### config.mk
export PLATFORM = asap7
export DESIGN_NAME = stream_filter_sequencer_flat
export DESIGN_NICKNAME = d
export VERILOG_FILES = /design/src/rtl/filter_pkg.sv /design/src/rtl/stream_filter_sequencer_if.sv /design/src/rtl/filter_pos_counter.sv /design/src/rtl/stream_filter_sequencer.sv /design/src/flat_wrapper.sv
export SDC_FILE = /design/constraint.sdc
export NUM_CORES = 1
export LEC_CHECK = 0
export BUFFER_PORTS_ARGS = -buffer_cell BUFx3_ASAP7_75t_R
export CORE_MARGIN = 1
export CORE_UTILIZATION = 45
export CORNER = BC
export DETAILED_ROUTE_END_ITERATION = 12
export PLACE_DENSITY = 0.65
export SLEW_MARGIN = 20
export SYNTH_ARGS = -nofsm -noshare
export SYNTH_HDL_FRONTEND = slang
export SYNTH_SLANG_ARGS = --single-unit
### constraint.sdc
# times in ps, capacitances in fF
create_clock -name clk -period 430 [get_ports clk]
set_input_delay 86 -clock clk [delete_from_list [all_inputs] [get_ports clk]]
set_output_delay 86 -clock clk [all_outputs]
set_load 0.5 [all_outputs]
### src/rtl/filter_pkg.sv
// Shared definitions for the stream_filter_sequencer slice.
// Contents:
//   seq_state_e  - sequencer FSM states
//   win_depth    - number of line buffers for a given window size
//   win_radius   - window radius (pixels from centre to edge)
//   clog2_min1   - ceil(log2(n)), never less than 1, used for index widths
package filter_pkg;

  typedef enum logic [0:0] {
    ST_WAIT_SOF = 1'b0,
    ST_ACTIVE   = 1'b1
  } seq_state_e;

  localparam int DEFAULT_FILTER_DIM = 7;

  function automatic int win_depth(input int filter_dim);
    return filter_dim - 1;
  endfunction

  function automatic int win_radius(input int filter_dim);
    return (filter_dim - 1) / 2;
  endfunction

  function automatic int clog2_min1(input int value);
    int r;
    r = 0;
    for (int v = 1; v < value; v = v * 2) begin
      r = r + 1;
    end
    return (r < 1) ? 1 : r;
  endfunction

endpackage

### src/rtl/stream_filter_sequencer_if.sv
// Beat / line-buffer / window bundle between the video stream side and the
// stream_filter_sequencer.
//   beat, beat_user, beat_last : accepted input beat and its tuser/tlast
//   lb_wr_en, lb_addr, lb_wr_sel : line-buffer write controls
//   win_valid, win_sof, win_eol  : window markers aligned with the beat
// master drives the beat and consumes the controls; slave is the sequencer.
interface stream_filter_sequencer_if
  import filter_pkg::*;
#(
  parameter int CNT_W    = 12,
  parameter int LB_SEL_W = clog2_min1(win_depth(DEFAULT_FILTER_DIM))
);
  logic                beat;
  logic                beat_user;
  logic                beat_last;
  logic                lb_wr_en;
  logic [CNT_W-1:0]    lb_addr;
  logic [LB_SEL_W-1:0] lb_wr_sel;
  logic                win_valid;
  logic                win_sof;
  logic                win_eol;

  modport master (
    output beat, beat_user, beat_last,
    input  lb_wr_en, lb_addr, lb_wr_sel, win_valid, win_sof, win_eol
  );

  modport slave (
    input  beat, beat_user, beat_last,
    output lb_wr_en, lb_addr, lb_wr_sel, win_valid, win_sof, win_eol
  );
endinterface

### src/rtl/filter_pos_counter.sv
// Column/row/line-buffer-slot tracking for the filter sequencer.
// Inputs:  clk, reset, adv (beat is a frame pixel), restart (beat is a new
//          pixel (0,0)), clear (drop position, bad cfg), last (tlast),
//          w/h (effective frame geometry for this beat).
// Outputs: col/row/sel (effective position of this beat), col_at_end
//          (col == W-1), line_end, frame_end (unqualified by adv).
module filter_pos_counter #(
  parameter int CNT_W    = 12,
  parameter int LB_SEL_W = 3,
  parameter int WIN_D    = 6
) (
  input  logic                clk,
  input  logic                reset,
  input  logic                adv,
  input  logic                restart,
  input  logic                clear,
  input  logic                last,
  input  logic [CNT_W-1:0]    w,
  input  logic [CNT_W-1:0]    h,
  output logic [CNT_W-1:0]    col,
  output logic [CNT_W-1:0]    row,
  output logic [LB_SEL_W-1:0] sel,
  output logic                col_at_end,
  output logic                line_end,
  output logic                frame_end
);

  logic [CNT_W-1:0]    col_r;
  logic [CNT_W-1:0]    row_r;
  logic [LB_SEL_W-1:0] sel_r;

  // A restarting beat is treated as pixel (0,0) in slot 0 regardless of history.
  assign col        = restart ? {CNT_W{1'b0}} : col_r;
  assign row        = restart ? {CNT_W{1'b0}} : row_r;
  assign sel        = restart ? {LB_SEL_W{1'b0}} : sel_r;
  assign col_at_end = (col == (w - CNT_W'(1)));
  assign line_end   = last || col_at_end;
  assign frame_end  = line_end && (row == (h - CNT_W'(1)));

  // Position registers: advance per pixel, wrap at line and frame ends.
  always_ff @(posedge clk) begin
    if (reset || clear) begin
      col_r <= {CNT_W{1'b0}};
      row_r <= {CNT_W{1'b0}};
      sel_r <= {LB_SEL_W{1'b0}};
    end else if (adv) begin
      if (line_end) begin
        col_r <= {CNT_W{1'b0}};
        if (frame_end) begin
          row_r <= {CNT_W{1'b0}};
          sel_r <= {LB_SEL_W{1'b0}};
        end else begin
          row_r <= row + CNT_W'(1);
          sel_r <= (sel == LB_SEL_W'(WIN_D - 1)) ? {LB_SEL_W{1'b0}} : sel + LB_SEL_W'(1);
        end
      end else begin
        col_r <= col + CNT_W'(1);
        row_r <= row;
        sel_r <= sel;
      end
    end else begin
      col_r <= col_r;
      row_r <= row_r;
      sel_r <= sel_r;
    end
  end

endmodule

### src/rtl/stream_filter_sequencer.sv
// Control sequencer for the stream_video_filter datapath.
// Tracks accepted beats against the latched frame geometry, drives the
// line-buffer write/rotation controls and zero-latency window markers, and
// flags framing errors (resynchronising on SOF).
// Ports:
//   clk, reset            : clock, synchronous active-high reset
//   cfg_width, cfg_height : frame geometry, latched on each accepted SOF
//   bus (slave)           : beat in, line-buffer controls and window markers out
//   frame_done, err_*     : one-cycle pulses, the cycle after the causing beat
//   busy                  : sequencer is inside a frame
module stream_filter_sequencer
  import filter_pkg::*;
#(
  parameter int FILTER_DIM = 7,
  parameter int CNT_W      = 12,
  parameter int LB_SEL_W   = clog2_min1(FILTER_DIM - 1)
) (
  input  logic                       clk,
  input  logic                       reset,
  input  logic [CNT_W-1:0]           cfg_width,
  input  logic [CNT_W-1:0]           cfg_height,
  stream_filter_sequencer_if.slave   bus,
  output logic                       frame_done,
  output logic                       err_cfg,
  output logic                       err_sof,
  output logic                       err_eol_early,
  output logic                       err_eol_late,
  output logic                       busy
);

  localparam int               WIN_D = win_depth(FILTER_DIM);
  localparam logic [CNT_W-1:0] DIM_C = CNT_W'(FILTER_DIM);
  localparam logic [CNT_W-1:0] D_C   = CNT_W'(WIN_D);

  seq_state_e          state_r;
  seq_state_e          state_nxt_s;
  logic [CNT_W-1:0]    w_r;
  logic [CNT_W-1:0]    h_r;
  logic                sof_s;
  logic                cfg_ok_s;
  logic                drop_s;
  logic                pix_s;
  logic [CNT_W-1:0]    w_eff_s;
  logic [CNT_W-1:0]    h_eff_s;
  logic [CNT_W-1:0]    col_s;
  logic [CNT_W-1:0]    row_s;
  logic [LB_SEL_W-1:0] sel_s;
  logic                col_at_end_s;
  logic                line_end_s;
  logic                frame_end_s;
  logic                early_s;
  logic                late_s;
  logic                wr_en_s;
  logic                win_valid_s;
  logic                win_sof_s;
  logic                win_eol_s;

  // Reset wins over a concurrent beat, so every beat qualifier is gated by it.
  assign sof_s    = bus.beat && bus.beat_user && !reset;
  assign cfg_ok_s = (cfg_width >= DIM_C) && (cfg_height >= DIM_C);
  assign drop_s   = sof_s && !cfg_ok_s;
  // A beat is a frame pixel when it is a good SOF, or any non-SOF beat while ACTIVE.
  assign pix_s    = bus.beat && !reset && (sof_s ? cfg_ok_s : (state_r == ST_ACTIVE));
  // The SOF beat itself already uses the geometry being latched.
  assign w_eff_s  = sof_s ? cfg_width  : w_r;
  assign h_eff_s  = sof_s ? cfg_height : h_r;

  filter_pos_counter #(
    .CNT_W    (CNT_W),
    .LB_SEL_W (LB_SEL_W),
    .WIN_D    (WIN_D)
  ) u_pos (
    .clk        (clk),
    .reset      (reset),
    .adv        (pix_s),
    .restart    (sof_s),
    .clear      (drop_s),
    .last       (bus.beat_last),
    .w          (w_eff_s),
    .h          (h_eff_s),
    .col        (col_s),
    .row        (row_s),
    .sel        (sel_s),
    .col_at_end (col_at_end_s),
    .line_end   (line_end_s),
    .frame_end  (frame_end_s)
  );

  assign early_s = pix_s && bus.beat_last && !col_at_end_s;
  assign late_s  = pix_s && !bus.beat_last && col_at_end_s;

  // Output decode: write every pixel, mark windows only once D rows/cols are buffered.
  always_comb begin
    wr_en_s     = 1'b0;
    win_valid_s = 1'b0;
    win_sof_s   = 1'b0;
    win_eol_s   = 1'b0;
    if (pix_s) begin
      wr_en_s     = 1'b1;
      win_valid_s = !early_s && (col_s >= D_C) && (row_s >= D_C);
      win_sof_s   = win_valid_s && (col_s == D_C) && (row_s == D_C);
      win_eol_s   = win_valid_s && col_at_end_s;
    end else begin
      wr_en_s     = 1'b0;
      win_valid_s = 1'b0;
      win_sof_s   = 1'b0;
      win_eol_s   = 1'b0;
    end
  end

  assign bus.lb_wr_en  = wr_en_s;
  assign bus.lb_addr   = col_s;
  assign bus.lb_wr_sel = sel_s;
  assign bus.win_valid = win_valid_s;
  assign bus.win_sof   = win_sof_s;
  assign bus.win_eol   = win_eol_s;
  assign busy          = (state_r == ST_ACTIVE);

  // Next-state: a bad SOF always parks in WAIT_SOF; a pixel stays ACTIVE until frame end.
  always_comb begin
    state_nxt_s = state_r;
    case (state_r)
      ST_WAIT_SOF, ST_ACTIVE: begin
        if (drop_s) begin
          state_nxt_s = ST_WAIT_SOF;
        end else if (pix_s) begin
          state_nxt_s = frame_end_s ? ST_WAIT_SOF : ST_ACTIVE;
        end else begin
          state_nxt_s = state_r;
        end
      end
      default: state_nxt_s = ST_WAIT_SOF;
    endcase
  end

  // State, latched geometry and registered event pulses.
  always_ff @(posedge clk) begin
    if (reset) begin
      state_r       <= ST_WAIT_SOF;
      w_r           <= {CNT_W{1'b0}};
      h_r           <= {CNT_W{1'b0}};
      frame_done    <= 1'b0;
      err_cfg       <= 1'b0;
      err_sof       <= 1'b0;
      err_eol_early <= 1'b0;
      err_eol_late  <= 1'b0;
    end else begin
      state_r <= state_nxt_s;
      if (sof_s) begin
        w_r <= cfg_width;
        h_r <= cfg_height;
      end else begin
        w_r <= w_r;
        h_r <= h_r;
      end
      frame_done    <= pix_s && frame_end_s;
      err_cfg       <= drop_s;
      err_sof       <= sof_s && (state_r == ST_ACTIVE);
      err_eol_early <= early_s;
      err_eol_late  <= late_s;
    end
  end

endmodule

### src/flat_wrapper.sv
// flat-port wrapper written by rule: the top's interface ports become plain ports
module stream_filter_sequencer_flat import filter_pkg::*;
#(
  parameter int FILTER_DIM = 7,
  parameter int CNT_W      = 12,
  parameter int LB_SEL_W   = clog2_min1(FILTER_DIM - 1)
)
  (clk, reset, cfg_width, cfg_height, frame_done, err_cfg, err_sof, err_eol_early, err_eol_late, busy, bus_beat, bus_beat_user, bus_beat_last, bus_lb_wr_en, bus_lb_addr, bus_lb_wr_sel, bus_win_valid, bus_win_sof, bus_win_eol);
  stream_filter_sequencer_if #(.CNT_W(CNT_W), .LB_SEL_W(LB_SEL_W)) bus_i ();
  input  logic clk;
  input  logic reset;
  input  logic [CNT_W-1:0] cfg_width;
  input  logic [CNT_W-1:0] cfg_height;
  output logic frame_done;
  output logic err_cfg;
  output logic err_sof;
  output logic err_eol_early;
  output logic err_eol_late;
  output logic busy;
  input wire logic [$bits(bus_i.beat)-1:0] bus_beat;
  input wire logic [$bits(bus_i.beat_user)-1:0] bus_beat_user;
  input wire logic [$bits(bus_i.beat_last)-1:0] bus_beat_last;
  output wire logic [$bits(bus_i.lb_wr_en)-1:0] bus_lb_wr_en;
  output wire logic [$bits(bus_i.lb_addr)-1:0] bus_lb_addr;
  output wire logic [$bits(bus_i.lb_wr_sel)-1:0] bus_lb_wr_sel;
  output wire logic [$bits(bus_i.win_valid)-1:0] bus_win_valid;
  output wire logic [$bits(bus_i.win_sof)-1:0] bus_win_sof;
  output wire logic [$bits(bus_i.win_eol)-1:0] bus_win_eol;
  assign bus_i.beat = bus_beat;
  assign bus_i.beat_user = bus_beat_user;
  assign bus_i.beat_last = bus_beat_last;
  assign bus_lb_wr_en = bus_i.lb_wr_en;
  assign bus_lb_addr = bus_i.lb_addr;
  assign bus_lb_wr_sel = bus_i.lb_wr_sel;
  assign bus_win_valid = bus_i.win_valid;
  assign bus_win_sof = bus_i.win_sof;
  assign bus_win_eol = bus_i.win_eol;
  stream_filter_sequencer #(.FILTER_DIM(FILTER_DIM), .CNT_W(CNT_W), .LB_SEL_W(LB_SEL_W)) u_core (.clk(clk), .reset(reset), .cfg_width(cfg_width), .cfg_height(cfg_height), .bus(bus_i), .frame_done(frame_done), .err_cfg(err_cfg), .err_sof(err_sof), .err_eol_early(err_eol_early), .err_eol_late(err_eol_late), .busy(busy));
endmodule
### asap7_excerpts/config.mk
# Some lines of asap7/config.mk
# A value set with ?= is a default, which the design's own settings replace.
export DONT_USE_CELLS          = *x1p*_ASAP7* *xp*_ASAP7*
export DONT_USE_CELLS          += SDF* ICG*
export PLACE_DENSITY ?= 0.60
export MIN_ROUTING_LAYER       ?= M2
export MIN_CLK_ROUTING_LAYER   ?= M4
export MAX_ROUTING_LAYER       ?= M7
### asap7_excerpts/tech.lef
# Some lines of asap7/lef/asap7_tech_1x_201209.lef
LAYER M2
  TYPE ROUTING ;
  DIRECTION HORIZONTAL ;
  WIDTH 0.018 ;
  PITCH 0.045 0.036 ;
END M2
LAYER M3
  TYPE ROUTING ;
  DIRECTION VERTICAL ;
  PITCH 0.036 ;
  WIDTH 0.018 ;
END M3
LAYER M4
  TYPE ROUTING ;
  DIRECTION HORIZONTAL ;
  PITCH 0.048 ;
  WIDTH 0.024 ;
END M4
LAYER M5
  TYPE ROUTING ;
  DIRECTION VERTICAL ;
  PITCH 0.048 ;
  WIDTH 0.024 ;
END M5
LAYER M6
  TYPE ROUTING ;
  DIRECTION HORIZONTAL ;
  PITCH 0.064 ;
  WIDTH 0.032 ;
END M6
LAYER M7
  TYPE ROUTING ;
  DIRECTION VERTICAL ;
  PITCH 0.064 ;
  WIDTH 0.032 ;
  TYPE ROUTING ;
  DIRECTION VERTICAL ;
END M7
# Some lines of asap7/lef/asap7sc7p5t_28_R_1x_220121a.lef
SITE asap7sc7p5t
  CLASS CORE ;
  SIZE 0.054 BY 0.270 ;
END asap7sc7p5t
### asap7_excerpts/setRC.tcl
# Some lines of asap7/setRC.tcl
# Resistance in kohm and capacitance in fF, per um of wire. Final timing uses extracted values instead.
set_layer_rc -layer M2 -resistance 4.62311E-02 -capacitance 1.84542E-01
set_layer_rc -layer M3 -resistance 3.63251E-02 -capacitance 1.53955E-01
set_layer_rc -layer M4 -resistance 2.03083E-02 -capacitance 1.89434E-01
set_layer_rc -layer M5 -resistance 1.93005E-02 -capacitance 1.71593E-01
set_layer_rc -layer M6 -resistance 1.18619E-02 -capacitance 1.76146E-01
set_layer_rc -layer M7 -resistance 1.25311E-02 -capacitance 1.47030E-01
set_wire_rc -signal -resistance 3.23151E-02 -capacitance 1.73323E-01
set_wire_rc -clock -resistance 5.13971E-02 -capacitance 1.44549E-01
### asap7_excerpts/cells.lib
/* An excerpt, not the whole library; the values are those that the flow read. It holds, for a
   selection of cell families, the type with the most instances after synthesis of the first run. It
   also covers part of the worst setup path after layout of the first run. Some of that path's arcs
   have their delay table, with only the index points near the path's slews and loads. The other
   tables are samples, cut to their first index points. Units and nominal conditions, the same in
   each file, are given once. Everything else is left out. */
/* asap7/lib/NLDM/asap7sc7p5t_INVBUF_RVT_FF_nldm_220122.lib.gz */
library (asap7sc7p5t_INVBUF_RVT_FF_nldm_211120) {
  delay_model : table_lookup;
  capacitive_load_unit (1,ff);
  leakage_power_unit : "1pW";
  time_unit : "1ps";
  voltage_unit : "1V";
  input_threshold_pct_fall : 50;
  input_threshold_pct_rise : 50;
  nom_temperature : 0;
  nom_voltage : 0.77;
  output_threshold_pct_fall : 50;
  output_threshold_pct_rise : 50;
  slew_lower_threshold_pct_fall : 10;
  slew_lower_threshold_pct_rise : 10;
  slew_upper_threshold_pct_fall : 90;
  slew_upper_threshold_pct_rise : 90;
  operating_conditions (PVT_0P77V_0C) {
    process : 1;
    temperature : 0;
    voltage : 0.77;
  }
  lu_table_template (delay_template_7x7_x1) {
    variable_1 : input_net_transition;
    variable_2 : total_output_net_capacitance;
  }
  cell (BUFx3_ASAP7_75t_R) {
    area : 0.08748;
    pin (Y) {
      direction : output;
      function : "A";
      timing () {
        related_pin : "A";
        timing_sense : positive_unate;
        timing_type : combinational;
        cell_rise (delay_template_7x7_x1) {
          index_1 ("5, 10, 20");
          index_2 ("1.44, 2.88, 5.76, 11.52");
          values ( \
            "11.5991, 13.2707, 16.1685, 21.4832", \
            "13.1278, 14.7776, 17.6644, 22.9715", \
            "15.8255, 17.495, 20.3944, 25.6585" \
          );
        }
      }
    }
    pin (A) {
      direction : input;
      capacitance : 0.693513;
      rise_capacitance : 0.693366;
      fall_capacitance : 0.693513;
    }
  }
  cell (INVx1_ASAP7_75t_R) {
    area : 0.04374;
    leakage_power () {
      value : 32.6162;
    }
    pin (Y) {
      direction : output;
      function : "!A";
    }
    pin (A) {
      direction : input;
      capacitance : 0.683716;
      rise_capacitance : 0.683678;
      fall_capacitance : 0.683716;
    }
  }
}
/* asap7/lib/NLDM/asap7sc7p5t_OA_RVT_FF_nldm_211120.lib.gz */
library (asap7sc7p5t_OA_RVT_FF_nldm_211120) {
  lu_table_template (delay_template_7x7_x1) {
    variable_1 : input_net_transition;
    variable_2 : total_output_net_capacitance;
  }
  cell (OA211x2_ASAP7_75t_R) {
    area : 0.11664;
    pin (Y) {
      direction : output;
      function : "(A1 * B * C) + (A2 * B * C)";
      timing () {
        related_pin : "A1";
        timing_sense : positive_unate;
        timing_type : combinational;
        cell_rise (delay_template_7x7_x1) {
          index_1 ("10, 20, 40");
          index_2 ("5.76, 11.52, 23.04");
          values ( \
            "28.3545, 36.6793, 52.2151", \
            "31.1376, 39.4683, 55.003", \
            "35.7234, 44.0786, 59.5893" \
          );
        }
      }
    }
    pin (A1) {
      direction : input;
      capacitance : 0.541166;
      rise_capacitance : 0.536639;
      fall_capacitance : 0.541166;
    }
    pin (A2) {
      direction : input;
      capacitance : 0.570419;
      rise_capacitance : 0.570067;
      fall_capacitance : 0.570419;
    }
    pin (B) {
      direction : input;
      capacitance : 0.437017;
      rise_capacitance : 0.437017;
      fall_capacitance : 0.430291;
    }
    pin (C) {
      direction : input;
      capacitance : 0.447261;
      rise_capacitance : 0.447261;
      fall_capacitance : 0.439142;
    }
  }
}
/* asap7/lib/NLDM/asap7sc7p5t_SIMPLE_RVT_FF_nldm_211120.lib.gz */
library (asap7sc7p5t_SIMPLE_RVT_FF_nldm_250407) {
  lu_table_template (delay_template_7x7) {
    variable_1 : input_net_transition;
    variable_2 : total_output_net_capacitance;
  }
  power_lut_template (power_template_7x7) {
    variable_1 : input_transition_time;
    variable_2 : total_output_net_capacitance;
  }
  cell (AND4x1_ASAP7_75t_R) {
    area : 0.10206;
    pin (Y) {
      direction : output;
      function : "(A * B * C * D)";
      timing () {
        related_pin : "B";
        timing_sense : positive_unate;
        timing_type : combinational;
        cell_rise (delay_template_7x7) {
          index_1 ("10, 20");
          index_2 ("0.72, 1.44, 2.88");
          values ( \
            "21.2481, 24.134, 28.9659", \
            "23.2168, 26.0965, 30.9288" \
          );
        }
      }
    }
    pin (A) {
      direction : input;
      capacitance : 0.65759;
      rise_capacitance : 0.656388;
      fall_capacitance : 0.65759;
    }
    pin (B) {
      direction : input;
      capacitance : 0.613859;
      rise_capacitance : 0.613859;
      fall_capacitance : 0.603316;
    }
    pin (C) {
      direction : input;
      capacitance : 0.612111;
      rise_capacitance : 0.612111;
      fall_capacitance : 0.600632;
    }
    pin (D) {
      direction : input;
      capacitance : 0.630056;
      rise_capacitance : 0.630056;
      fall_capacitance : 0.617848;
    }
  }
  cell (NOR2x1_ASAP7_75t_R) {
    area : 0.08748;
    pin (Y) {
      direction : output;
      function : "(!A * !B)";
      timing () {
        related_pin : "B";
        timing_sense : negative_unate;
        timing_type : combinational;
        cell_rise (delay_template_7x7) {
          index_1 ("10, 20, 40");
          index_2 ("0.72, 1.44, 2.88");
          values ( \
            "7.35075, 9.4301, 13.2457", \
            "9.11875, 11.9025, 16.3684", \
            "11.4874, 15.1058, 20.9371" \
          );
        }
        cell_fall (delay_template_7x7) {
          index_1 ("5, 10, 20");
          index_2 ("1.44, 2.88");
          values ( \
            "7.58798, 11.061", \
            "9.07232, 12.5792", \
            "11.4265, 15.6103" \
          );
        }
      }
    }
    pin (A) {
      direction : input;
      capacitance : 1.08944;
      rise_capacitance : 1.05275;
      fall_capacitance : 1.08944;
    }
    pin (B) {
      direction : input;
      capacitance : 1.10419;
      rise_capacitance : 1.10419;
      fall_capacitance : 1.10223;
    }
  }
  cell (XNOR2x2_ASAP7_75t_R) {
    area : 0.16038;
    cell_leakage_power : 154.365;
    leakage_power () {
      value : 154.365;
    }
    pin (Y) {
      direction : output;
      function : "(A * B) + (!A * !B)";
      timing () {
        related_pin : "A";
        timing_sense : non_unate;
        timing_type : combinational;
        cell_rise (delay_template_7x7) {
          index_1 ("10, 20");
          index_2 ("1.44, 2.88");
          values ( \
            "21.8907, 24.1635", \
            "23.9129, 26.1828" \
          );
        }
      }
      internal_power () {
        related_pin : "B";
        rise_power (power_template_7x7) {
          index_1 ("5, 10");
          index_2 ("1.44, 2.88, 5.76");
          values ( \
            "1.28126, 1.30148, 1.31864", \
            "1.26902, 1.28803, 1.30624" \
          );
        }
      }
    }
    pin (A) {
      direction : input;
      capacitance : 1.08224;
      rise_capacitance : 1.07583;
      fall_capacitance : 1.08224;
    }
    pin (B) {
      direction : input;
      capacitance : 1.01434;
      rise_capacitance : 1.01434;
      fall_capacitance : 0.918217;
    }
  }
}
/* asap7/lib/NLDM/asap7sc7p5t_SEQ_RVT_FF_nldm_220123.lib */
library (asap7sc7p5t_SEQ_RVT_FF_nldm_220123) {
  power_lut_template (passive_power_template_7x1) {
    variable_1 : input_transition_time;
  }
  cell (DFFHQNx1_ASAP7_75t_R) {
    area : 0.2916;
    leakage_power () {
      value : 150.698;
    }
    pin (QN) {
      direction : output;
      function : "IQN";
    }
    pin (CLK) {
      direction : input;
      capacitance : 0.52201;
      rise_capacitance : 0.517449;
      fall_capacitance : 0.52201;
      internal_power () {
        when : "(!D * !QN)";
        fall_power (passive_power_template_7x1) {
          index_1 ("5, 10, 20");
          values ( \
            "0.729938, 0.724046, 0.718802" \
          );
        }
      }
    }
    pin (D) {
      direction : input;
      capacitance : 0.62135;
      rise_capacitance : 0.62135;
      fall_capacitance : 0.619256;
    }
    ff (IQN,IQNN) {
      clocked_on : "CLK";
      next_state : "!D";
    }
  }
}
; Yosys cells after proc, flatten, opt, wreduce, memory -nomap -nowiden
; Cells that the tools add are included.
[op_classes]
magnitude_cmp = 4
add_sub_neg = 5
n_eq_ne = 5
reduce_logical = 26
n_mux = 17
[op_table]
columns = cell, count
row1 = two-way mux 12 bit, 7
row2 = greater-or-equal comparator 12 x 3 -> 1 bit (second input constant), 4
row3 = adder 12 x 1 -> 12 bit (second input constant), 2
row4 = equality test 12 bit, 2
row5 = equality test 12 x 3 -> 1 bit (second input constant), 2
row6 = subtractor 12 x 1 -> 12 bit (second input constant), 2
row7 = logical AND 1 bit, 18
row8 = two-way mux 3 bit, 4
row9 = two-way mux 1 bit, 6
row10 = logical NOT 1 bit, 5
row11 = adder 3 x 1 -> 3 bit (second input constant), 1
row12 = equality test 3 bit (second input constant), 1
row13 = logical OR 1 bit, 2
row14 = OR reduction 2 bit, 1
[totals]
inputBits = 29
regBits = 57
output_inout_bits = 25
wordCells = 68

; Depth between registers and ports, before layout
; Gate-level depths: netlist of the first run.
[logic_depth]
word_depth = 13
mapped_depth = 14
ltp_nobuf = 10

; Cells and area by module
; Synthesis of the first run repeated with hierarchy kept, for this count alone.
[hier_totals]
hier_cells = 510
area_unflattened_um2 = 60.303
[by_module_without_submodules]
columns = mod, cells_each, area_each_um2, instances, seq_area_each_um2
row1 = filter_pos_counter, 355, 40.518, 1, 7.873
row2 = stream_filter_sequencer, 155, 19.785, 1, 8.748

; Least setup slack after synthesis of the first run
; No wires, ideal clock.
[synth_timing]
path_type = in2out
start = input port reset
end = output port bus_win_sof
path_buffers = 2
path_slack_ps = 36.9
required_ps = 344.0
stages = 12
t_arrival_ps = 307.1
cell_sequence = INVx2 -> BUFx6f -> AND4x1 -> AO21x1 -> BUFx3 -> XNOR2x2 -> XNOR2x2 -> AND5x1 -> AND3x1 -> NOR2x1 -> NOR2x1 -> AND4x1
[synth_between]
elab_chain_cells = 13
elab_cells_between_ends = 23
classes_between = add/sub: 1 / order compare: 2 / eq/ne: 3 / mux: 5 / reduce/logical: 12
[synth_lines]
columns = element, line_no
row1 = start: declaration, flat_wrapper.sv:11  ; input logic reset;
row2 = logical NOT 1 bit *, "stream_filter_sequencer.sv:59, stream_filter_sequencer.sv:63"
row3 = logical AND 1 bit, stream_filter_sequencer.sv:59  ; assign sof_s = bus.beat && bus.beat_user && !reset;
row4 = two-way mux 12 bit, -
row5 = subtractor 12 x 1 -> 12 bit, filter_pos_counter.sv:36  ; assign col_at_end = (col == (w - CNT_W'(1)));
row6 = equality test 12 bit, filter_pos_counter.sv:36
row7 = logical NOT 1 bit, stream_filter_sequencer.sv:89  ; assign early_s = pix_s && bus.beat_last && !col_at_end_s;
row8 = logical AND 1 bit, stream_filter_sequencer.sv:89
row9 = logical NOT 1 bit, stream_filter_sequencer.sv:100  ; win_valid_s = !early_s && (col_s >= D_C) && (row_s >= D_C);
row10 = logical AND 1 bit (2 in series), stream_filter_sequencer.sv:100
row11 = logical AND 1 bit (2 in series), stream_filter_sequencer.sv:101  ; win_sof_s = win_valid_s && (col_s == D_C) && (row_s == D_C);
row12 = two-way mux 1 bit *, stream_filter_sequencer.sv:98  ; if (pix_s) begin
row13 = end: declaration, flat_wrapper.sv:27  ; output wire logic [$bits(bus_i.win_sof)-1:0] bus_win_sof;
; Every way passes the cells marked *; elsewhere a longest branch is shown, timed or not.

; Final worst setup path of the first run
[layout_timing]
start = input port bus_beat
end = output port bus_win_sof
[layout_between]
elab_chain_cells = 13
elab_cells_between_ends = 23
classes_between = add/sub: 1 / order compare: 2 / eq/ne: 3 / mux: 5 / reduce/logical: 12
[layout_lines]
columns = element, line_no
row1 = start: declaration, flat_wrapper.sv:20  ; input wire logic [$bits(bus_i.beat)-1:0] bus_beat;
row2 = logical AND 1 bit (2 in series), stream_filter_sequencer.sv:59
row3 = two-way mux 12 bit, -
row4 = subtractor 12 x 1 -> 12 bit, filter_pos_counter.sv:36
row5 = equality test 12 bit, filter_pos_counter.sv:36
row6 = logical NOT 1 bit, stream_filter_sequencer.sv:89
row7 = logical AND 1 bit, stream_filter_sequencer.sv:89
row8 = logical NOT 1 bit, stream_filter_sequencer.sv:100
row9 = logical AND 1 bit (2 in series), stream_filter_sequencer.sv:100
row10 = logical AND 1 bit (2 in series), stream_filter_sequencer.sv:101
row11 = two-way mux 1 bit *, stream_filter_sequencer.sv:98
; Marked as above.

; Cells and area after synthesis of the first run, for the excerpt's cell types
[synth_cells_by_type]
columns = cell_type, count, area_um2
row1 = DFFHQNx1, 57, 16.621
row2 = INVx1, 51, 2.231
row3 = XNOR2x2, 38, 6.094
row4 = NOR2x1, 35, 3.062
row5 = AND4x1, 24, 2.449
row6 = OA211x2, 17, 1.983
row7 = BUFx3, 8, 0.700
row8 = other types (37), 309, 33.140
row9 = all cells, 539, 66.281

; Worst setup path after layout of the first run, arc by arc
; Loads are pin plus wire capacitance. Wire resistance can move a delay away from a plain table lookup.
[layout_path_start]
path_type = in2out
input_arrival_ps = 86.0
[layout_path_arcs]
columns = cell_type, arc, edge_in_out, wire_delay_in_ps, input_slew_ps, fanout, output_load_fF, arc_delay_ps
row1 = BUFx3, A to Y, rise to rise, 0.1, 0.2, 2, 3.47, 12.3
row2 = BUFx6f, A to Y, rise to rise, 0.3, 10.4, 20, 17.12, 18.6
row3 = AND5x1, C to Y, rise to rise, 2.5, 23.6, 1, 0.76, 31.1
row4 = OA211x2, A1 to Y, rise to rise, 0.1, 12.6, 7, 6.33, 29.6
row5 = AND2x2, B to Y, rise to rise, 0.6, 25.0, 2, 2.31, 21.0
row6 = XNOR2x2, A to Y, rise to rise, 0.1, 11.4, 1, 0.74, 21.1
row7 = AND5x1, A to Y, rise to rise, 0.1, 6.8, 2, 1.78, 28.0
row8 = AND3x1, A to Y, rise to rise, 0.3, 18.1, 2, 1.96, 23.5
row9 = NOR2x1, B to Y, rise to fall, 0.1, 16.6, 2, 2.01, 12.1
row10 = NOR2x1, B to Y, fall to rise, 0.2, 16.2, 2, 1.43, 10.9
row11 = AND4x1, B to Y, rise to rise, 0.1, 14.0, 1, 1.29, 24.2
row12 = BUFx3, A to Y, rise to rise, 0.2, 13.9, 1, 0.61, 13.2
[layout_capture]
t_arrival_ps = 336.4
required_ps = 344.0
path_slack_ps = 7.6

==> results list, run 1 <==
- The flow ran to the end, and the final reports show no timing, DRC or antenna violations.
- The average instance in the mapped netlist occupies 0.1230 um^2.
* Origin of the critical flop-to-flop path: u_core.w_r[1]
* Fmax: 2.368 GHz
- The share of total power dissipated in combinational logic is 0.322.
* Total GRT Usage: 0.09012
- Element type at the critical path end: primary output
- R2R Path End: u_core.u_pos.sel_r[2]
* Clock edge transition at the registers on the reported setup and hold paths: 15 ps
- The tool flagged a number of max-cap violations equal to 0.
- Portion of total power attributed to sequential cells: 0.412
* Highest-delay cell along the critical path: AND5x1
- On the worst path, the slowest cell contributes a delay of 31 ps.
* RSZ-0062 raised after global routing: no
* Number of endpoints failing setup at the final stage: 0
- TritonCTS built the clock tree.
- Post-synthesis cell type count: 44
* Cells on Worst Hold Path: 1
- Power density over the cells: 7136 mW/mm^2
* Count of state elements after synthesis: 57
* Switching power share of the total: 0.2971
- After technology mapping, the gate count stands at 539.
- Routability-driven placement finished with a final weighted congestion of 0.5447.
- Setup TNS: 0 ps
- Share of the yosys chip area belonging to registers: 0.2508
- Hold path start: u_core.h_r[11]
- Walking the worst path, the cells encountered are BUFx3 -> BUFx6f -> AND5x1 -> OA211x2 -> AND2x2 -> XNOR2x2 -> AND5x1 -> AND3x1 -> NOR2x1 -> NOR2x1 -> AND4x1 -> BUFx3.
- STA classifies the critical path startpoint as an input pin.
* Worst Max-Slew Pin Slew: 89.14 ps
- The analysis attributes to cell leakage a power of 49.70 nW.
- The number of hold violations in the final report came to 0.
- Highest net fanout along the worst path: 20
* Library cell with the highest instance count after synthesis: DFFHQNx1
- Top flip-flop cell by instance count after synthesis: DFFHQNx1
- The tree is rooted in a BUFx4.
- The commonest cells after synthesis are DFFHQNx1, INVx1, AO21x1, XNOR2x2, NOR2x1.
- Number of warnings issued by yosys: 1
* Relative slew margins: 0.7214
- Measured along the x axis, the die boundary spans 14.14 um.
- Across the VDD grid, the largest voltage drop is 0.001502 V.
- Setup slack of the most critical reg-to-reg path: 101 ps
- Pins Over Slew Limit: 0
- The floorplan has 44 rows.
- Detail Route Antenna Nets: 0
* Total half-perimeter wirelength after legalization and detailed placement: 1099 um
- Counting cells, the worst reg-to-reg path comes to 11.
- The share of synthesized area in the top cell type comes to 0.2508.
- The biggest area contributor in the post-synthesis netlist is DFFHQNx1.
- Fraction of final layout cells sized beyond drive strength 1: 0.3946
- Measured along the y axis, the die boundary spans 14.14 um.
- Power spent charging and discharging nets: 0.0001575 W
* Internal power consumption: 0.0003727 W
- Share of total power in the clock network: 0.267
* Maximum level of the CTS H-tree: 3
- Fillers: 763
* Post-synthesis async set-or-reset flop share: 0
- Skew final: 2.875 ps
* Final wirelength: 1421 um
- Dividing the detail-routed wire length by the instance count gives 2.087 um.
- Final critical-path share of the clock period: 0.9822
- The initial utilization of the core area, before any placement, comes to 0.4612.
- By area the synthesized netlist is led by DFFHQNx1, XNOR2x2, AO21x1, NOR2x1, AND2x2.
- Clk Latency, worst-skew pair: 46 ps
* Number of buffers added by the clock tree synthesis step: 9
* Maximum number of pins on one net before global-route repair: 23
- Counting every net in the synthesized netlist gives 568.
- Hold path endpoint: u_core.h_r[11]
- The number of antenna diodes in the final layout is 0.
- Net total in the final layout: 619
- The number of global-route vias before repair came to 4684.
- Final Core Density: 0.5171
* Longest Clk Path Bufs: 2
- DR DRC count: 0
* Area of the placeable core: 143.7 um^2
- IO Count: 54
- In this run the worst hold path is classified as reg -> reg.
* Die area: 199.8 um^2
* CP required: 344 ps
- Netlist Area Pre-Place: 66.28 um^2
- For this block, the via count after detailed routing is 5026.
* Sinks on the clock net: 57
* Shortest clock period the worst path allows after layout: 422.4 ps
- After global routing the overflow that remains totals 0.
- Iteration-0 DRC count of the detailed router: 139
* First-pass GRT wire length: 2290 um
- By startpoint and endpoint, the worst setup path is classified as in -> out.
- Data arrival, critical path: 336 ps
- Number of iterations in the first detailed-routing pass: 3
- CTS hold repair buffers: 0
* Area grow syn2layout: 12.12%
* Buffers added on ports: 53
- Avg Vias per Cell: 7.380
[how the worst max path moves through the flow]
stage               depth (start not counted)  startpoint  slack [ps]     endpoint
detailed placement                         12       reset           5  bus_win_sof
global route                               12    bus_beat         0.7  bus_win_sof
finish                                     12    bus_beat           8  bus_win_sof
floorplan                                  12       reset          37  bus_win_sof
CTS                                        12       reset           5  bus_win_sof
global placement                           12       reset           9  bus_win_sof
[state kept, by name, indices dropped and copies added (netlist names), 3 cells and up]
signal and flops:
u_core.u_pos.sel_r 3, u_core.w_r 12, u_core.h_r 12, u_core.u_pos.row_r 12, u_core.u_pos.col_r 12
[cell usage in the layout, fill, tap and decap left out, types with 10 or more instances in the layout]
cell type,synthesis,final
BUFx3,8,72
DFFHQNx1,57,57
INVx1,51,51
AO21x1,38,38
XNOR2x2,38,38
NOR2x1,35,35
AND2x2,28,28
NAND2x1,26,26
AND4x1,24,24
AND3x1,22,22
OR3x1,21,21
OA211x2,17,17
OA21x2,17,17
OR4x1,15,15
OR2x2,11,11
AND5x1,11,11
XOR2x2,11,11
AOI21x1,10,10
[layer usage]
| layer | wire length (um) | global-route usage | share of wire |
|---|---|---|---|
| M7 | 0 | 0 | 0 |
| M6 | 0 | 0 | 0 |
| M5 | 28 | 0.02249 | 0.020 |
| M4 | 114 | 0.02216 | 0.080 |
| M3 | 653 | 0.1725 | 0.46 |
| M2 | 625 | 0.2216 | 0.44 |
[kinds of logic after synthesis]
logic type,synth area share
simple gates,0.3022
buf+inv,0.08711
flops,0.2508
compound gates,0.2334
xor+xnor,0.1265
[critical path: cells and delay by family]
kind	cells	cell delay, ps
simple gates	7	151
buf+inv	3	44
xor+xnor	1	21
compound gates	1	30
[power by group through the flow]
stage | Combinational [W] | Clock, W | Sequential (W)
floorplan | 0.000147 | 0 | 0.000221
global route | 0.000178 | 0.000150 | 0.000218
global placement | 0.000169 | 0 | 0.000225
detailed placement | 0.000170 | 0 | 0.000225
finish | 0.000170 | 0.000142 | 0.000218
CTS | 0.000170 | 0.000144 | 0.000218
[final cells by class]
cell class,instances,area [um^2],area share
Timing Repair Buffer,79,7.319,0.09849
Clock buffer,14,1.371,0.01844
Multi-Input combinational cell,389,43.99,0.5919
Inverter,54,2.449,0.03296
Tap cell,88,2.566,0.03453
Sequential cell,57,16.62,0.2237
[what timing repair did]
action,4_1_cts,5_1_grt
setup endpoints to repair,0,1
setup buffers,0,1
gates resized for setup,0,2
hold endpoints to repair,0,0
[through the flow]
step           power (W)  cell area [um^2]  hold slack [ps]  instances  setup WS (ps)
6_report       0.0005303             74.31            43.39        681          7.640
3_5_place_dp   0.0003945             72.74            42.90        666          5.274
2_1_floorplan  0.0003675             66.28            41.43        539          36.85
3_3_place_gp   0.0003934             72.74            42.80        666          8.691
5_1_grt        0.0005460             74.31            45.09        681         0.6867
4_1_cts        0.0005325             74.11            43.61        680          5.043
Power figures use the tool's default switching activity.
==> run 2, diff against run 1 <==
--- a/config.mk
+++ b/config.mk
@@ -11,6 +11,7 @@
 export CORNER = BC
 export DETAILED_ROUTE_END_ITERATION = 12
 export PLACE_DENSITY = 0.65
+export SETUP_SLACK_MARGIN = 20.0
 export SLEW_MARGIN = 20
 export SYNTH_ARGS = -nofsm -noshare
 export SYNTH_HDL_FRONTEND = slang
==> run 2 against run 1 <==
Effect of this change: via count increased by 2.7%; wire length grew 4.1%; clock power hardly changed; first-iteration DRC count fell by 4.3%; count of clock-buffer cells in the layout is the same; sequential power about the same; clock skew decreased by 0.12 ps.
==> results list, run 2 (same netlist as run 1, synthesis figures left out) <==
- Hold path endpoint: u_core.h_r[11]
- The worst-case setup slack after placement is 5.274 ps (unchanged).
- Startpoint type of the worst setup path: input pin
- Final critical-path share of the clock period: 0.9481 (-0.03412)
- The post-detailed-routing wire length came to 1479 um (+4.1%).
* Total half-perimeter wirelength after legalization and detailed placement: 1099 um (unchanged)
* Maximum resistive drop on vdd: 0.001564 V (+4.1%)
- DR DRC count: 0 (unchanged)
- The number of cells traversed by the worst register-to-register path came to 12 (+1).
* Starting Density: 0.4612 (unchanged)
- Avg Vias per Cell: 7.395 (+0.20%)
- The die extent in x was 14.14 um (unchanged).
- IO Count: 54 (unchanged)
* Total count of hold-check failures in the final report: 0 (unchanged)
* Area grow syn2layout: 16.34%
- Area of the placeable core: 143.7 um^2 (unchanged)
* CP required: 344 ps (about the same)
- Data arrival, critical path: 322 ps (-15 ps)
- R2R Path End: u_core.u_pos.sel_r[2]
- The pin count of the biggest net entering global routing was 23 (unchanged).
* Net total in the final layout: 636 (+2.7%)
* Result of the run: finished, final reports clean
- Clk Latency, worst-skew pair: 46 ps (about the same)
* Clock edge transition at the registers on the reported setup and hold paths: 15 ps (about the same)
- Number of buffers added by the clock tree synthesis step: 9 (unchanged)
- The library cell used most frequently in the layout, excluding fill and tap cells, is BUFx3.
- Skew final: 2.755 ps (-0.1206 ps)
* Min-delay worst type: reg -> reg
* Overall via count from detail_route: 5162 (+2.7%)
* Detail Route Antenna Nets: 0 (unchanged)
* Placed Area: 72.74 um^2 (unchanged)
- The max-slew violation total from the final report was 0 (unchanged).
- Origin of the critical flop-to-flop path: u_core.w_r[1]
- The total leakage power was 52.51 nW (+5.7%).
- RSZ-0062 raised after global routing: yes
* Shortest clock period the worst path allows after layout: 407.7 ps (-14.67 ps)
- The residual overflow from global routing came to 0 (unchanged).
- Power density over the cells: 7054 mW/mm^2 (-1.1%)
* Buffers added on ports: 53 (unchanged)
- Relative slew margins: 0.7188 (-0.002611)
- TritonCTS built the clock tree.
- First-pass GRT wire length: 2356 um (+2.9%)
- Worst Max-Slew Pin Slew: 89.97 ps (+0.8355 ps)
- The DRC marker count from the first detailed-route iteration is 133 (-4.3%).
- Sinks on the clock net: 57 (unchanged)
- Highest net fanout along the worst path: 7 (-65%)
* Die height: 14.14 um (unchanged)
- The worst setup margin was 22.31 ps (+14.67 ps).
* Post-detailed-route wirelength per cell: 2.119 um (+1.5%)
* Fmax: 2.453 GHz (+3.6%)
- Fraction of final layout cells sized beyond drive strength 1: 0.4180 (+0.02343)
- The number of antenna repair diodes came to 0 (unchanged).
- RD Place Congestion: 0.5447 (unchanged)
- Maximum level of the CTS H-tree: 3 (unchanged)
* Number of iterations in the first detailed-routing pass: 3 (unchanged)
* Final instance area: 77.11 um^2 (+3.8%)
- By startpoint and endpoint, the worst setup path is classified as in -> out.
- Final Core Density: 0.5366 (+0.01948)
- Setup slack of the most critical reg-to-reg path: 94 ps (-7 ps)
- In the layout the commonest cells are BUFx3, DFFHQNx1, INVx1.
- Cells on Worst Hold Path: 1 (unchanged)
* Number of endpoints failing setup at the final stage: 0 (unchanged)
- The setup TNS came to 0 ps (unchanged).
- The count of standard-cell rows is 44 (unchanged).
- Element type at the critical path end: primary output
- Final total power: 0.0005439 W (+2.6%)
- In this run the most critical hold path is launched from u_core.h_r[11].
- Clock tree root driver cell: BUFx4
- The area of the die was 199.8 um^2 (unchanged).
* Vias in the first global route: 4793 (+2.3%)
- The global-route usage over all layers is 0.09293 (+0.002811).
* Max-capacitance violation count: 0 (unchanged)
- The clock tree buffer depth came to 2 (unchanged).
[run 2: cell count changes in the layout (fill, tap and decap cells not counted), sizes merged]
cell  before  now
BUF       93  108
INV       54   55
OR3       22   23
[run 2: cell type report]
| cell class | instances | area (um^2) |
|---|---|---|
| sequential | 57 | 16.62 |
| inverter | 54 | 2.522 |
| fill | 761 | 66.59 |
| timing repair buffer | 94 | 9.564 |
| multi-input combinational | 390 | 44.41 |
| tap | 88 | 2.566 |
| timing repair inverter | 1 | 0.05832 |
| clock buffer | 14 | 1.371 |
[run 2: worst max-delay path by stage]
stage | from | end | slack, ps | depth (start not counted)
2_1_floorplan | reset | bus_win_sof | 37 | 12
3_3_place_gp | reset | bus_win_sof | 9 | 12
3_5_place_dp | reset | bus_win_sof | 5 | 12
4_1_cts | bus_beat | bus_win_sof | 20 | 12
5_1_grt | bus_beat_user | bus_win_sof | 13 | 12
6_report | bus_beat_user | bus_win_sof | 22 | 12
[run 2: per-layer routing]
| layer | track usage | vias up | part of all wire | routed length [um] |
|---|---|---|---|---|
| M1 | - | 2044 | - | - |
| M2 | 0.2276 | 2798 | 0.43 | 639 |
| M3 | 0.1796 | 287 | 0.47 | 688 |
| M4 | 0.02175 | 33 | 0.082 | 122 |
| M5 | 0.02291 | 0 | 0.020 | 29 |
| M6 | 0 | 0 | 0 | 0 |
| M7 | 0 | - | 0 | 0 |
[run 2: critical path, cell delays in order]
cell,delay (ps)
BUFx12f,10
INVx5,5
OR4x1,29
OA211x2,37
AND2x4,19
XNOR2x2,20
AND5x2,30
AND3x1,22
NOR2x1,13
NOR2x1,11
AND4x1,23
BUFx3,13
[run 2: report_power, final]
part	internal, W	switching, W
clock	0.0000698	0.0000723
combinational	0.000103	0.0000802
sequential	0.000209	0.00000954
total	0.000382	0.000162
[run 2: per-stage QoR]
step,hold slack (ps),instances
after floorplan,41.43,539
after global placement,42.80,666
after detailed placement,42.90,666
after CTS,43.61,693
after global routing,45.05,698
final,43.30,698
[run 2: repair_timing]
| item | 4_1_cts | 5_1_grt |
|---|---|---|
| resized for setup | 18 | 12 |
| pin swaps | 6 | 8 |
| hold buffers | 0 | 0 |
| setup buffers | 9 | 5 |
| gates cloned | 4 | 0 |
| endpoints found under the setup margin | 2 | 4 |
==> run 3, diff against run 2 <==
--- a/config.mk
+++ b/config.mk
@@ -6,11 +6,13 @@
 export NUM_CORES = 1
 export LEC_CHECK = 0
 export BUFFER_PORTS_ARGS = -buffer_cell BUFx3_ASAP7_75t_R
+export CELL_PAD_IN_SITES_DETAIL_PLACEMENT = 1
+export CELL_PAD_IN_SITES_GLOBAL_PLACEMENT = 2
 export CORE_MARGIN = 1
-export CORE_UTILIZATION = 45
+export CORE_UTILIZATION = 39
 export CORNER = BC
 export DETAILED_ROUTE_END_ITERATION = 12
-export PLACE_DENSITY = 0.65
+export PLACE_DENSITY_LB_ADDON = 0.1
 export SETUP_SLACK_MARGIN = 20.0
 export SLEW_MARGIN = 20
 export SYNTH_ARGS = -nofsm -noshare
==> run 3 against run 2 <==
Effect of this change: global-route usage up 0.21 points; setup slack better by 0.26 ps; flip-flop and latch count unchanged; clock skew up 0.20 ps; clock power up 7%; wire length up 19%; utilization down 5.6 points.
==> results list, run 3 (same netlist as run 1, synthesis figures left out) <==
* GRT Residual Overflow: 0 (unchanged)
- Final critical-path share of the clock period: 0.9475 (about the same)
- Starting Density: 0.4030 (-0.05823)
- Compared with the post-synthesis result, the final layout area differs by 19.38%.
* Total GRT Usage: 0.09501 (+0.002073)
- TritonCTS built the clock tree.
- Power density over the cells: 7102 mW/mm^2 (+0.68%)
- The pin count of the biggest net entering global routing is 45 (+96%).
* Max-capacitance violation count: 0 (unchanged)
- Reg area: 16.64 um^2 (about the same)
- The multi-input logic area came to 44.98 um^2 (+1.3%).
- Die Wd: 15.04 um (+6.4%)
- The maximum level of the CTS H-tree came to 3 (unchanged).
- Number of buffers added by the clock tree synthesis step: 9 (unchanged)
* Area of the placeable core: 164.5 um^2 (+14%)
* Total half-perimeter wirelength after legalization and detailed placement: 1251 um (+14%)
* Fraction of final layout cells sized beyond drive strength 1: 0.4423 (+0.02427)
- Worst Max-Slew Pin Slew: 90.51 ps (+0.5368 ps)
- Min-delay worst type: reg -> reg
* Fillers: 1114 (+46%)
- Setup repair after global routing could not meet its margin everywhere.
* RD Place Congestion: 0.5544 (+1.8%)
* Leakage power of the design: 54.29 nW (+3.4%)
* Avg Vias per Cell: 7.549 (+2.1%)
- The number of hold violations in the final report is 0 (unchanged).
- The setup TNS was 0 ps (unchanged).
- Sum of routed wire segments on M2: 786 um (+23%)
* IO Count: 54 (unchanged)
- The clock transition at the register clock pins on the worst setup and hold paths after CTS came to 15 ps (about the same).
- CP required: 344 ps (about the same)
- The headroom to the max-slew limit came to 0.7172 (-0.001677).
- Fmax: 2.454 GHz (about the same)
- Die area: 226.1 um^2 (+13%)
- The detailed-routed wire length on M3 came to 830 um (+21%).
- Pins Over Slew Limit: 0 (unchanged)
- The arrival time reported for the critical path endpoint is 321 ps (about the same).
- Final wirelength: 1764 um (+19%)
- The number of setup violations in the final report was 0 (unchanged).
- The final layout net count was 649 (+2.0%).
- The number of antenna repair diodes came to 0 (unchanged).
- Crit path setup slack, layout: 22.57 ps (+0.2599 ps)
- Sinks on the clock net: 57 (unchanged)
- The via count is 5420 (+5.0%).
* Skew final: 2.956 ps (+0.2014 ps)
- Result of the run: finished, final reports clean
* DR DRC count: 0 (unchanged)
- Longest Clk Path Bufs: 2 (unchanged)
* Vias in the first global route: 5044 (+5.2%)
* Std-Cell Rows: 47 (+6.8%)
- The number of search-and-repair iterations in the first detailed-routing pass came to 4 (+1).
* Iteration-0 DRC count of the detailed router: 90 (-32%)
- CTS hold repair buffers: 0 (unchanged)
- The cell sitting at the root of the clock tree is a BUFx4.
- The worst setup path is captured at a primary output.
* Highest net fanout along the worst path: 6 (-1)
* Startpoint type of the worst setup path: input pin
* First-pass GRT wire length: 2710 um (+15%)
* Pre-CTS WS: 1.641 ps (-3.633 ps)
- The die extent in y is 15.04 um (+6.4%).
- The post-detailed-route count of antenna-violating nets came to 0 (unchanged).
- Post-detailed-route wirelength per cell: 2.457 um (+16%)
- Leaving out fill and tap cells, the most frequent cell in the layout is BUFx3.
* Top library cells by usage in the layout, fill and taps aside: BUFx3, DFFHQNx1, INVx1
- Buffers added on ports: 53 (unchanged)
- M4 routed wirelength: 118 um (-3.3%)
- Maximum resistive drop on vdd: 0.002170 V (+39%)
* Shortest clock period the worst path allows after layout: 407.4 ps (-0.2599 ps)
- The critical path is of the in -> out type.
* Clk Latency, worst-skew pair: 47 ps (+2 ps)
## run 3: changes by cell type in the layout (fill, tap and decap cells not counted), moves of 2 or more
cell | previous run | this run
NOR2x2 | 1 | 5
BUFx4f | 3 | 6
NOR2x1 | 34 | 30
BUFx6f | 7 | 10
INVx3 | 0 | 2
AND3x4 | 1 | 3
AND3x1 | 22 | 20
BUFx12f | 5 | 2
BUFx3 | 79 | 88
## run 3: area by class of cell
type | instances | area share
well taps | 94 | 0.03464
multi-input cells | 390 | 0.5685
flip-flops and latches | 57 | 0.2102
inverters | 54 | 0.03188
clock buffers | 13 | 0.01695
clock inverters | 2 | 0.001843
repair buffers | 107 | 0.1352
repair inverters | 1 | 0.0007371
## run 3: power by group
part           internal [W]  switching (W)
sequential         0.000208     0.00000903
clock             0.0000718      0.0000802
combinational      0.000108      0.0000848
## run 3: worst max-delay path, cell delays in order
cell and delay [ps]:
BUFx6f 11, INVx4 7, OR3x2 34, BUFx6f 20, AO21x2 20, XNOR2x2 22, XNOR2x2 27, NOR3x1 13
AND3x4 24, NOR2x2 8, NOR2x1 11, AND4x1 23, BUFx3 13
## run 3: layer usage
layer / track usage / up-vias / part of all wire
M7: 0 / - / 0
M6: 0 / 0 / 0
M2: 0.2318 / 3064 / 0.45
M3: 0.1820 / 255 / 0.47
M4: 0.02818 / 32 / 0.067
M1: - / 2069 / -
M5: 0.01991 / 0 / 0.016
## run 3: per-stage QoR
step / cell area [um^2] / utilization / total power (W) / hold slack, ps / instances
finish: 79.13 / 0.4811 / 0.0005619 / 43.17 / 718
global route: 79.13 / 0.4811 / 0.0005790 / 44.16 / 718
global placement: 73.50 / 0.4469 / 0.0003998 / 42.79 / 678
CTS: 78.54 / 0.4776 / 0.0005607 / 43.47 / 716
floorplan: 66.28 / - / 0.0003675 / 41.43 / 539
detailed placement: 73.50 / 0.4469 / 0.0004007 / 42.90 / 678
## run 3: worst paths after layout
path / startpoint / to / slack (ps) / cells past startpoint
setup / recovery: bus_beat_user / bus_win_sof / 23 / 13
hold / removal: u_core.w_r[11] / u_core.w_r[11] / 43 / 1
setup reg to reg: u_core.w_r[4] / u_core.u_pos.row_r[4] / 107 / 11
hold reg to reg: u_core.w_r[11] / u_core.w_r[11] / 43 / 1
## run 3: timing repair
item,in CTS,in global routing
setup buffers,19,1
pin swaps,14,9
resized for setup,30,6
gates cloned,4,1
setup endpoints to repair,2,1
